**src/rtl/sseg_scan_mux.sv**
```systemverilog
// sseg_scan_mux: multi-digit 7-segment scan driver, double-buffered glyphs,
// brightness PWM, anti-ghost guard, per-digit blink. Active-low an_out/sseg_out.
// Ports: clk, reset (sync, high), load, codes[5*NDIG], dp_in/en_in/blink_in[NDIG],
//        brightness[4] -> an_out[NDIG], sseg_out[8] {dp,a..g}, frame_start.
module sseg_scan_mux #(
  parameter int NDIG      = 4,
  parameter int SLOT_W    = 16,
  parameter int GUARD     = 64,
  parameter int BLINK_DIV = 24
) (
  input  logic                 clk,
  input  logic                 reset,
  input  logic                 load,
  input  logic [5*NDIG-1:0]    codes,
  input  logic [NDIG-1:0]      dp_in,
  input  logic [NDIG-1:0]      en_in,
  input  logic [NDIG-1:0]      blink_in,
  input  logic [3:0]           brightness,
  output logic [NDIG-1:0]      an_out,
  output logic [7:0]           sseg_out,
  output logic                 frame_start
);

  localparam int DW = $clog2(NDIG);
  localparam int BW = (BLINK_DIV > 1) ? $clog2(BLINK_DIV) : 1;
  localparam logic [DW-1:0]     DLAST  = DW'(NDIG - 1);
  localparam logic [BW-1:0]     BLAST  = BW'(BLINK_DIV - 1);
  localparam logic [SLOT_W-1:0] GSTART = SLOT_W'(GUARD);

  logic [SLOT_W-1:0] s;
  logic [DW-1:0]     d;

  logic [4:0]        pend_code [NDIG];
  logic [4:0]        act_code  [NDIG];
  logic [NDIG-1:0]   pend_dp, pend_en, pend_blink;
  logic [NDIG-1:0]   act_dp, act_en, act_blink;
  logic              pend_valid;
  logic              phase;
  logic [BW-1:0]     bcnt;
  logic [3:0]        bright_l;

  logic              fs, commit, blink_wrap, cur_phase, lit;
  logic [3:0]        cur_bright;
  logic [NDIG-1:0]   cur_dp, cur_en, cur_blink;
  logic [4:0]        cur_code;
  logic [NDIG-1:0]   an_nxt;
  logic [7:0]        sseg_nxt;

  function automatic logic [6:0] glyph(input logic [4:0] c);
    logic [6:0] g;
    case (c)
      5'h00: g = 7'h01;
      5'h01: g = 7'h4F;
      5'h02: g = 7'h12;
      5'h03: g = 7'h06;
      5'h04: g = 7'h4C;
      5'h05: g = 7'h24;
      5'h06: g = 7'h20;
      5'h07: g = 7'h0F;
      5'h08: g = 7'h00;
      5'h09: g = 7'h04;
      5'h0A: g = 7'h08;
      5'h0B: g = 7'h60;
      5'h0C: g = 7'h31;
      5'h0D: g = 7'h42;
      5'h0E: g = 7'h30;
      5'h0F: g = 7'h38;
      5'h10: g = 7'h41;
      5'h11: g = 7'h7E;
      5'h12: g = 7'h7F;
      5'h13: g = 7'h09;
      5'h14: g = 7'h62;
      5'h15: g = 7'h1C;
      5'h16: g = 7'h79;
      5'h17: g = 7'h49;
      default: g = 7'h7E;
    endcase
    return g;
  endfunction

  // On the frame-start cycle the values about to be committed are used,
  // so the first slot of a frame already shows the new frame's settings.
  always_comb begin
    fs         = (s == '0) && (d == '0);
    commit     = fs && pend_valid;
    blink_wrap = fs && (bcnt == BLAST);
    cur_phase  = blink_wrap ? ~phase : phase;
    cur_bright = fs ? brightness : bright_l;
    cur_dp     = commit ? pend_dp    : act_dp;
    cur_en     = commit ? pend_en    : act_en;
    cur_blink  = commit ? pend_blink : act_blink;
    cur_code   = commit ? pend_code[d] : act_code[d];
    lit        = cur_en[d]
               && !(cur_blink[d] && cur_phase)
               && (s >= GSTART)
               && (s[SLOT_W-1 -: 4] <= cur_bright);
    an_nxt     = '1;
    sseg_nxt   = 8'hFF;
    if (lit) begin
      an_nxt   = ~(NDIG'(1) << d);
      sseg_nxt = {~cur_dp[d], glyph(cur_code)};
    end
  end

  always_ff @(posedge clk) begin
    if (reset) begin
      s           <= '0;
      d           <= '0;
      for (int i = 0; i < NDIG; i++) begin
        pend_code[i] <= '0;
        act_code[i]  <= '0;
      end
      pend_dp     <= '0;
      pend_en     <= '0;
      pend_blink  <= '0;
      act_dp      <= '0;
      act_en      <= '0;
      act_blink   <= '0;
      pend_valid  <= 1'b0;
      phase       <= 1'b0;
      bcnt        <= '0;
      bright_l    <= 4'hF;
      an_out      <= '1;
      sseg_out    <= 8'hFF;
      frame_start <= 1'b0;
    end else begin
      s           <= s + SLOT_W'(1);
      if (s == '1)
        d <= (d == DLAST) ? '0 : d + DW'(1);
      an_out      <= an_nxt;
      sseg_out    <= sseg_nxt;
      frame_start <= fs;
      if (fs) begin
        bright_l <= brightness;
        bcnt     <= blink_wrap ? '0 : bcnt + BW'(1);
        if (blink_wrap)
          phase <= ~phase;
      end
      if (commit) begin
        for (int i = 0; i < NDIG; i++)
          act_code[i] <= pend_code[i];
        act_dp     <= pend_dp;
        act_en     <= pend_en;
        act_blink  <= pend_blink;
        pend_valid <= 1'b0;
      end
      // A load on the commit cycle lands in pending after the copy.
      if (load) begin
        for (int i = 0; i < NDIG; i++)
          pend_code[i] <= codes[5*i +: 5];
        pend_dp    <= dp_in;
        pend_en    <= en_in;
        pend_blink <= blink_in;
        pend_valid <= 1'b1;
      end
    end
  end

endmodule

```
**config.mk**
```make
export PLATFORM = asap7
export DESIGN_NAME = sseg_scan_mux
export DESIGN_NICKNAME = d
export VERILOG_FILES = /design/src/rtl/sseg_scan_mux.sv
export SDC_FILE = /design/constraint.sdc
export NUM_CORES = 1
export LEC_CHECK = 0
export BUFFER_PORTS_ARGS = -buffer_cell BUFx2_ASAP7_75t_R
export CELL_PAD_IN_SITES_DETAIL_PLACEMENT = 0
export CELL_PAD_IN_SITES_GLOBAL_PLACEMENT = 1
export CORE_MARGIN = 1
export CORE_UTILIZATION = 48
export CORNER = BC
export DETAILED_ROUTE_END_ITERATION = 8
export PLACE_DENSITY = 0.92
export SYNTH_ARGS = -nofsm -noshare
export SYNTH_HDL_FRONTEND = slang
export SYNTH_SLANG_ARGS = --single-unit
```
**constraint.sdc**
```tcl
# times in ps, capacitances in fF
create_clock -name clk -period 330 [get_ports clk]
set_input_delay 66 -clock clk [delete_from_list [all_inputs] [get_ports clk]]
set_output_delay 66 -clock clk [all_outputs]
set_load 1 [all_outputs]
```
Word level (Yosys, flattened, before mapping)
Memories as Yosys holds them, arrays and structs flattened. A register that Yosys moved wholly into a read port is not among the register bits.
Index checks and enable logic that the tools add are counted.

operators by class
  add/sub/neg operators = 3
  magnitude comparators = 3
  equality and inequality tests = 3
  shift operators = 1
  mux-type cells = 36
  bitwise operators = 12
  reduce and logical (&&, ||, !) cells = 12

operator list
  kind                                                                 count
  2-to-1 mux 5 bit                                                     10
  adder 16 x 1 -> 16 bit (second input constant)                       1
  equality test 16 bit (second input constant)                         1
  greater-or-equal comparator 16 x 7 -> 1 bit (second input constant)  1
  zero test 16 bit                                                     1
  2-to-1 mux 4 bit                                                     4
  2-to-1 mux 1 bit                                                     14
  2-to-1 mux 2 bit                                                     5
  OR 1 bit                                                             8
  logical AND 1 bit                                                    7
  binary-select mux 1 bit (select 2 bit)                               3
  adder 5 x 1 -> 5 bit (second input constant)                         1
  equality test 5 bit (second input constant)                          1
  less-or-equal comparator 4 bit                                       1
  inverter 4 bit                                                       1
  << shifter 1 x 2 -> 4 bit (first input constant)                     1
  less-than comparator 2 x 3 -> 1 bit (second input constant)          1
  inverter 1 bit                                                       3
  adder 2 x 1 -> 2 bit (second input constant)                         1
  equality test 2 bit (second input constant)                          1
  zero test 2 bit                                                      1
  nonzero test 2 bit                                                   1
  OR reduction 2 bit                                                   1
  zero test 1 bit                                                      1

storage, ports and cells
  bits in registers = 66
  memory bits (writable) = 40
  bits in read-only memories = 224
  input port bits = 39
  output and inout port bits = 13
  word-level logic and storage cells = 88
  memories kept = 3

memories
  name              words  bits a word  read ports  clocked after memory_dff  wr ports  line  RTL
  (name not given)  32     7            1           1                         0         51    case (c)
  act_code          4      5            1           1                         4         34    logic [4:0] act_code [NDIG];
  pend_code         4      5            5           1                         4         33    logic [4:0] pend_code [NDIG];

Longest topological paths before layout
Gate-level depths: netlist of run 1.

  depth after elaboration = 13
  mapped depth = 10
  mapped depth without buffers = 7

Worst setup path after synthesis of run 1
No wires, ideal clock.

  path kind = reg-to-reg
  start point = register s[12]
  end point = register sseg_out[3]
  setup time = 10.3 ps
  data arrival time = 271.5 ps
  data required time = 319.7 ps
  setup slack = 48.2 ps
  cell stages (with the launch flop) = 10
  path buffers = 2
  period minus slack after synthesis = 281.8 ps
  cells stage by stage = DFFHQNx1 -> BUFx4f -> AND4x2 -> AND3x4 -> AND5x1 -> XNOR2x2 -> OA211x2 -> OR5x1 -> BUFx6f -> OR4x1

on the way
  longest elaborated chain between the ends = 13
  elaborated cells between the ends (all ways) = 22
  classes of those cells = order compare: 2; mux: 9; bitwise: 1; reduce/logical: 10

RTL lines
  what                                    line  RTL
  start: declaration                      30    logic [SLOT_W-1:0] s;
  start signal: assignment                127   s <= s + SLOT_W'(1);
  zero test 16 bit                        84    fs = (s == '0) && (d == '0);
  logical AND 1 bit                       84
  logical AND 1 bit                       85    commit = fs && pend_valid;
  2-to-1 mux 4 bit                        --
  binary-select mux 1 bit (select 2 bit)  94    && !(cur_blink[d] && cur_phase)
  2-to-1 mux 1 bit (not written as such)  94
  logical AND 1 bit                       94
  zero test 1 bit                         94
  logical AND 1 bit                       94
  logical AND 1 bit                       95    && (s >= GSTART)
  logical AND 1 bit                       96    && (s[SLOT_W-1 -: 4] <= cur_bright);
  inverter 1 bit (no source line)         --
  OR reduction 2 bit (no source line)     --
  end: declaration                        20    output logic [7:0] sseg_out,

Parallel ways exist; a longest one is shown, timed or not. The select of a mux whose other input is x is not followed.
A chain may end at the register's enable or synchronous reset.

Worst setup path after layout of run 1
  start point = register s[15]
  end point = register sseg_out[2]

Same word-level chain as after synthesis.

==> results_dict.tcl, run 1 <==
set metrics [dict create \
    status "finished clean" \
    cap_viol_max_count 0 \
    cts.clk_slew.worst_paths_ps 26 \
    min_path_type "input pin to flop" \
    drt_iter0_markers 123 \
    cts-root-buf "BUFx4" \
    gp_congestion 0.517 \
    ys_types 36 \
    cts.sinks 108 \
    final_cell_count_no_fill 665 \
    nFillCells 743 \
    cp-start-kind "flop" \
    p_int_uw 725 \
    vias_per_cell 7.14 \
    synth-seq-cells 108 \
    fmax_mhz 3320 \
    syn_nets 571 \
    fp-row-count 45 \
    synth_top_area_share_pct 43.2 \
    grt_first_pass_wirelength_um 1970 \
    path_max_fanout 12 \
    synth.cell_area_um2 72.8 \
    port_buffers 51 \
    crit_arrival_ps 351 \
    yosys.area_share.simple_pct 22.3 \
    slew_viol_final 0 \
    crit_required_ps 380 \
    synth_comb_area_leader "compound AO/OA/AOI/OAI gates" \
    drt_pass1_iterations 6 \
    hpwl_um 865 \
    nNetsFinal 609 \
    holdWs_ps 33.0 \
    grt_pass1_vias 4262 \
    dieArea_um2 205 \
    power.density_nw_per_um2 12600 \
    ctsResizeCount 0 \
    end_kind "flop" \
    rsz0062_at_grt "no" \
    hold_violations 0 \
    coreArea_um2 149 \
    dp.cells 649 \
    clockBufferDepth 2 \
    pwr-share-clk_pct 30.7 \
    pwr-share-seq_pct 53.6 \
    synth_area_leaders "DFFHQNx1 43%, OA211x2 9.1%, NAND2x1 7.1%" \
    die_y_um 14.3 \
    share_comb_of_total_power_pct 15.7 \
    wl_um 1180 \
    crit_type "flop to flop" \
    fin_crit_ps 302 \
    yosysWarningCount 1 \
    clk_latency_ps 51 \
    drc 0 \
    start_util_pct 48.9 \
    postCtsSetupRepairBufs 0 \
    synthAdderAreaFrac_pct 0.180 \
    cts_buffers 9 \
    period_share_pct 91.4 \
    grtUsageTotal_pct 7.16 \
    vias 4747 \
    seq_area_frac_synth_pct 43.2 \
    yosys.area.top_type "DFFHQNx1" \
    worstMarginPinSlew_ps 115 \
    cts_tree "built" \
    grt_max_degree 64 \
    wire_per_inst_um 1.78 \
    h-tree-depth 3 \
    finalSetupTns_ps 0 \
    netlist_instances 532 \
    grt_remaining_overflow 0 \
    die_x_um 14.3 \
    placed_cell_area_um2 77.3 \
    synth_area_per_cell_um2 0.137 \
    top_level_ports 52 \
    synthXorXnorAreaFrac_pct 2.20 \
    drtAntennaViolNets 0 \
    p_switching_uw 278 \
    switching_share_pct 27.7 \
    leakage_nw 49.8 \
    hold_buffers 0 \
    relSlewSlack_pct 64.1 \
    setup_viol 0 \
    post-route-cell-area_um2 79.3 \
    synth_compound_area_share_pct 24.8 \
    area_growth_pct 8.89 \
    antennaDiodeCount 0 \
    drive_gt1_share_pct 34.3 \
    peakVddDrop_uv 3120 \
    power_mw 1.00 \
    finClkSkew_ps 4.81 \
]
cell families (layout without fill, tap and decap cells):
kind of cell    Yosys count  count (layout)
flops                   108             108
fa+ha+maj                 1               1
buf+inv                  88             131
compound gates          151             151
simple gates            174             174
xor+xnor                 10              10
worst paths after layout:
check                                   start      endpoint  slack (ps)  cells after the start
worst max-delay path                    s[15]   sseg_out[2]          28                      7
worst min-delay path                    reset       bcnt[4]          33                      2
worst max register to register          s[15]   sseg_out[2]          28                      7
worst min register to register  pend_blink[1]  act_blink[1]          34                      1
stage by stage:
stage,setup WS (ps),utilization (%)
6_report,28.4,53.2
5_1_grt,20.9,53.2
4_1_cts,31.0,53.2
3_5_place_dp,25.6,51.9
3_3_place_gp,29.3,51.9
2_1_floorplan,48.2,-
cells in the final DEF, fill, tap and decap left out, drive strengths merged, types with 3 or more instances in the layout:
master  count
OA21        8
OAI22      27
BUF        74
AND4        8
XOR2        5
OR4        11
INV        57
AOI21       3
AND3       23
OR5         4
NOR2       11
OA211      57
OAI21      22
OR2         4
XNOR2       5
AO21       22
AND2       27
DFFHQN    108
AO32        3
OR3        21
NAND2      61
layer usage:
layer  vias to the layer above  wire length (µm)  track usage, %  share of wire, %
M7                           -                 0               0                 0
M6                           0                 0               0                 0
M5                           0                30            2.39               2.5
M4                          29               112            2.70               9.5
M3                         236               530            12.6                45
M2                        2537               507            17.6                43
M1                        1945                 -               -                 -
power groups by stage:
stage | Sequential, mW | Clock (mW) | Combinational [mW]
floorplan | 0.555 | 0 | 0.142
global placement | 0.557 | 0 | 0.155
detailed placement | 0.558 | 0 | 0.156
CTS | 0.538 | 0.312 | 0.157
global route | 0.540 | 0.325 | 0.164
finish | 0.538 | 0.308 | 0.157
layout make-up:
cell class                      instances  area, µm²  area share, %
Clock buffer                           12       1.59           2.00
Timing Repair Buffer                   62       4.80           6.05
Inverter                               53       2.33           2.94
Clock inverter                          4      0.437          0.552
Multi-Input combinational cell        336       36.0           45.4
Sequential cell                       108       31.5           39.7
Tap cell                               90       2.62           3.31
state kept, by name, summed over array words and instances (netlist names), 4 cells and up, named ones only:
signal and count:
act_code 20, s 16, bright_l 4, act_dp 4
an_out 4, pend_en 4, sseg_out 8, bcnt 5
act_en 4, pend_blink 4, act_blink 4, pend_dp 4
pend_code 20
cell usage after synthesis:
cell / n
OA33x2: 2
AND3x4: 1
OR3x1: 21
OA211x2: 57
OAI21x1: 22
NAND3x2: 1
NAND3x1: 1
AOI21x1: 3
NOR2x1: 11
OR2x2: 4
BUFx4f: 3
AND3x1: 22
BUFx2: 27
AND5x1: 2
OR5x1: 4
BUFx6f: 4
NAND2x1: 59
AO32x1: 3
INVx1: 53
BUFx3: 1
OA21x2: 8
AO221x1: 2
XOR2x2: 5
NAND2x2: 2
OAI22x1: 27
AO21x1: 22
AO22x1: 1
AND2x2: 27
OR4x1: 11
AND4x1: 5
DFFHQNx1: 108
AO31x2: 2
XNOR2x2: 5
AOI22x1: 2
MAJx2: 1
AND4x2: 3
critical path, cell delays in order, from the launching register on:
cell and delay [ps]:
DFFHQNx1 53, AND4x2 40, AND2x2 25, AND5x1 32, XNOR2x2 26, OA211x2 25
OR5x1 57, OR5x1 38
Power figures use the tool's default switching activity.
==> run 2, diff against run 1 <==
REMOVE_ABC_BUFFERS = 1   (was not set)
==> results_dict.tcl, run 2 (same netlist as run 1, synthesis figures left out) <==
set metrics [dict create \
    drive_gt1_share_pct 34.1 \
    worstMarginPinSlew_ps 100 \
    crit_required_ps 379 \
    cts.sinks 108 \
    share_comb_of_total_power_pct 16.4 \
    fp-row-count 45 \
    final-seq-area_um2 31.5 \
    crit_type "flop to flop" \
    slowest_stage "OR5x1" \
    cts-root-buf "BUFx4" \
    clockBufferDepth 2 \
    p_switching_uw 263 \
    min_path_type "input pin to flop" \
    pwr-share-clk_pct 27.5 \
    port_buffers 51 \
    end_kind "flop" \
    vias_per_cell 7.08 \
    final_common_cell "DFFHQNx1" \
    final_cell_count_no_fill 664 \
    path_cells "AND4x2 -> AND2x2 -> AND5x1 -> XNOR2x2 -> OA211x2 -> OR5x1 -> OR5x1" \
    cpMostUsedCell "OR5x1" \
    final_cell_mix "108 x DFFHQNx1, 59 x NAND2x1, 57 x OA211x2" \
    crit_start "s[15]" \
    p_int_uw 696 \
    largestRegisters "act_code (20), pend_code (20), s (16)" \
    cp-start-kind "flop" \
    top_level_ports 52 \
    clk_latency_ps 50 \
    drc 0 \
    pwr-share-seq_pct 56.1 \
    period_share_pct 90.1 \
    multi_input_area_um2 36.0 \
    drtAntennaViolNets 0 \
    path_max_fanout 12 \
    cts_tree "built" \
    dp.cells 649 \
    cpPeakStageDelay_ps 57 \
    peakVddDrop_uv 3190 \
    hold_buffers 0 \
    setup_viol 0 \
    h-tree-depth 3 \
    antennaDiodeCount 0 \
    rsz0062_at_grt "no" \
    nNetsFinal 609 \
    cts.clk_slew.worst_paths_ps 23 \
    grtUsageTotal_pct 7.36 \
    status "finished clean" \
    die_y_um 14.3 \
    vias 4703 \
    power_uw 959 \
    start_util_pct 48.9 \
    wl_um 1210 \
    grt_first_pass_wirelength_um 1990 \
    min_from "dp_in[0]" \
    r2r-start "s[15]" \
    finalSetupTns_ps 0 \
    fin_crit_ps 297 \
    ctsResizeCount 0 \
    grt_remaining_overflow 0 \
    holdWs_ps 33.3 \
    nFillCells 782 \
    power.density_nw_per_um2 12200 \
    slew_viol_final 0 \
    dieArea_um2 205 \
    hold_violations 0 \
    gp_congestion 0.545 \
    wire_per_inst_um 1.81 \
    finClkSkew_ps 4.06 \
    leakage_nw 49.2 \
    grt_pass1_vias 4385 \
    relSlewSlack_pct 68.7 \
    die_x_um 14.3 \
    cts_buffers 9 \
    coreArea_um2 149 \
    drt_pass1_iterations 4 \
    area_growth_pct 8.21 \
    drt_iter0_markers 96 \
    cap_viol_max_count 0 \
    fmax_mhz 3360 \
    postCtsSetupRepairBufs 0 \
    hpwl_um 885 \
    grt_max_degree 41 \
    switching_share_pct 27.4 \
    crit_arrival_ps 347 \
]
[run 2: cell types whose count changed in the layout (fill, tap and decap cells not counted)]
cell,previous run,this run
BUFx12,0,1
BUFx2,51,52
BUFx24,1,0
BUFx3,9,10
BUFx4f,2,1
BUFx6f,2,1
INVx3,1,2
INVx6,1,0
INVx8,1,0
[run 2: final cells by class]
| class | instances | area share (%) |
|---|---|---|
| multi-input cells | 336 | 45.7 |
| flip-flops and latches | 108 | 40.0 |
| repair buffers | 62 | 6.01 |
| well taps | 90 | 3.33 |
| inverters | 53 | 2.96 |
| clock buffers | 12 | 1.70 |
| clock inverters | 3 | 0.315 |
[run 2: power by group through the flow]
stage	clock, mW	combinational [mW]	sequential (mW)
floorplan	0	0.135	0.555
global placement	0	0.155	0.557
detailed placement	0	0.157	0.558
CTS	0.266	0.157	0.538
global route	0.282	0.164	0.539
finish	0.263	0.157	0.538
[run 2: path summary, 6_finish.rpt]
check,endpoint,slack [ps],depth (start not counted)
worst min register to register,act_dp[3],34,1
worst max-delay path,sseg_out[1],33,7
worst min-delay path,pend_dp[0],33,2
worst max register to register,sseg_out[1],33,7
[run 2: critical path, delay by kind of cell, from the launching register on]
family / cells / cell delay [ps]
simple gates: 5 / 191
xor+xnor: 1 / 26
flops: 1 / 52
compound gates: 1 / 25
[run 2: metrics by stage]
stage	worst slack (ps)	util [%]	cell area (µm²)
5_1_grt	25.1	52.9	78.8
4_1_cts	33.7	52.9	78.8
3_3_place_gp	31.3	51.8	77.2
6_report	32.7	52.9	78.8
3_5_place_dp	28.5	51.8	77.2
2_1_floorplan	12.8	-	69.8
[run 2: layer usage]
layer  share of wire [%]  wire length (µm)  vias up  global-route usage (%)
M1                     -                 -     1944                       -
M2                    43               520     2516                    17.6
M3                    46               555      209                    13.5
M4                   7.3                88       34                    2.05
M5                   3.3                40        0                    3.01
M6                     0                 0        0                       0
M7                     0                 0        -                       0
==> run 3, diff against run 2 <==
RECOVER_POWER = 25   (was not set)
==> results_dict.tcl, run 3 (same netlist as run 1, synthesis figures left out) <==
set metrics [dict create \
    drc 0 \
    crit_family "simple AND/OR/NAND/NOR gates" \
    drtAntennaViolNets 0 \
    finClkSkew_ps 4.06 \
    crit_arrival_ps 347 \
    rr_endpoint "sseg_out[1]" \
    wl_um 1200 \
    relSlewSlack_pct 50.4 \
    hold_violations 0 \
    final_cell_mix "108 x DFFHQNx1, 59 x NAND2x1, 57 x OA211x2" \
    grt_pass1_vias 4385 \
    drive_gt1_share_pct 34.0 \
    path_buf_inv 0 \
    die_y_um 14.3 \
    vias 4702 \
    nNetsFinal 609 \
    status "finished clean" \
    dp_slack_ps 28.5 \
    min_path_type "input pin to flop" \
    start_util_pct 48.9 \
    cts.clk_slew.worst_paths_ps 23 \
    dieArea_um2 205 \
    power.density_nw_per_um2 12200 \
    cap_viol_max_count 0 \
    fp-row-count 45 \
    area_growth_pct 8.05 \
    coreArea_um2 149 \
    cts.sinks 108 \
    port_buffers 51 \
    final_common_cell "DFFHQNx1" \
    setup_viol 0 \
    cts-root-buf "BUFx4" \
    grtUsageTotal_pct 7.36 \
    postCtsSetupRepairBufs 0 \
    worstMarginPinSlew_ps 159 \
    holdWs_ps 33.5 \
    clockBufferDepth 2 \
    fin_crit_ps 297 \
    grt_remaining_overflow 0 \
    r2r-start "s[15]" \
    reg2reg_depth 7 \
    rrSetupSlack_ps 33 \
    cts_buffers 9 \
    drt_pass1_iterations 4 \
    slew_viol_final 0 \
    peakVddDrop_uv 3170 \
    cp-start-kind "flop" \
    crit_required_ps 379 \
    grt_max_degree 41 \
    crit_type "flop to flop" \
    die_x_um 14.3 \
    cts_tree "built" \
    fmax_mhz 3360 \
    rsz0062_at_grt "no" \
    cpPeakStageDelay_ps 57 \
    hpwl_um 885 \
    path_max_fanout 12 \
    top_level_ports 52 \
    leakage_nw 49.1 \
    slowest_stage "OR5x1" \
    drt_iter0_markers 96 \
    crit_start "s[15]" \
    setup_ws_ps 32.7 \
    path_cells "AND4x2 -> AND2x2 -> AND5x1 -> XNOR2x2 -> OA211x2 -> OR5x1 -> OR5x1" \
    ctsResizeCount 0 \
    crit_cells 7 \
    period_share_pct 90.1 \
    finalSetupTns_ps 0 \
    final_cell_count_no_fill 664 \
    hold_buffers 0 \
    cp-endpoint "sseg_out[1]" \
    end_kind "flop" \
    gp_congestion 0.545 \
    cpMostUsedCell "OR5x1" \
    vias_per_cell 7.08 \
    power_uw 959 \
    h-tree-depth 3 \
    clk_latency_ps 50 \
    largestRegisters "act_code (20), pend_code (20), s (16)" \
    antennaDiodeCount 0 \
    wire_per_inst_um 1.81 \
    dp.cells 649 \
    grt_first_pass_wirelength_um 1990 \
]
==> run 3: changes by cell type in the layout (fill, tap and decap cells not counted) <==
cell | before | now
BUFx3 | 10 | 8
INVx2 | 1 | 0
BUFx6f | 1 | 0
INVx1 | 52 | 53
BUFx2 | 52 | 55
==> run 3: worst min-delay path by stage <==
stage / from / endpoint / slack [ps] / cells after the start
after global routing: codes[17] / pend_code[3][2] / 30 / 2
after global placement: act_dp[1] / act_dp[1] / 35 / 1
after CTS: dp_in[0] / pend_dp[0] / 32 / 2
final: dp_in[0] / pend_dp[0] / 34 / 2
after detailed placement: act_dp[1] / act_dp[1] / 35 / 1
after floorplan: act_dp[1] / act_dp[1] / 34 / 1
==> run 3: layout make-up <==
| cell class | instances | area, µm² |
|---|---|---|
| Fill cell | 784 | 70.2 |
| Multi-Input combinational cell | 336 | 36.0 |
| Sequential cell | 108 | 31.5 |
| Timing Repair Buffer | 62 | 4.64 |
| Tap cell | 90 | 2.62 |
| Inverter | 53 | 2.32 |
| Clock buffer | 12 | 1.34 |
| Clock inverter | 3 | 0.248 |
==> run 3: worst reg2reg max path: cells and delay by family, from the launching register on <==
family | cells | stage delay [ps]
XOR/XNOR | 1 | 26
AO/OA/AOI/OAI | 1 | 25
flip-flops | 1 | 52
AND/OR/NAND/NOR | 5 | 195
==> run 3: routing by layer <==
layer	up-vias	wire length [µm]	track usage [%]
M6	0	0	0
M5	0	40	3.01
M7	-	0	0
M1	1944	-	-
M4	34	90	2.05
M2	2514	519	17.6
M3	210	554	13.5
==> run 3: per-stage QoR <==
step	util [%]	cell area, µm²
global route	52.8	78.7
CTS	52.9	78.8
global placement	51.8	77.2
floorplan	-	69.8
detailed placement	51.8	77.2
finish	52.8	78.7
==> run 3: report_power, final <==
group / total [mW] / internal [mW] / switching [mW]
Sequential: 0.538 / 0.516 / 0.0214
Combinational: 0.158 / 0.0767 / 0.0809
Clock: 0.263 / 0.103 / 0.160
Total: 0.959 / 0.696 / 0.262
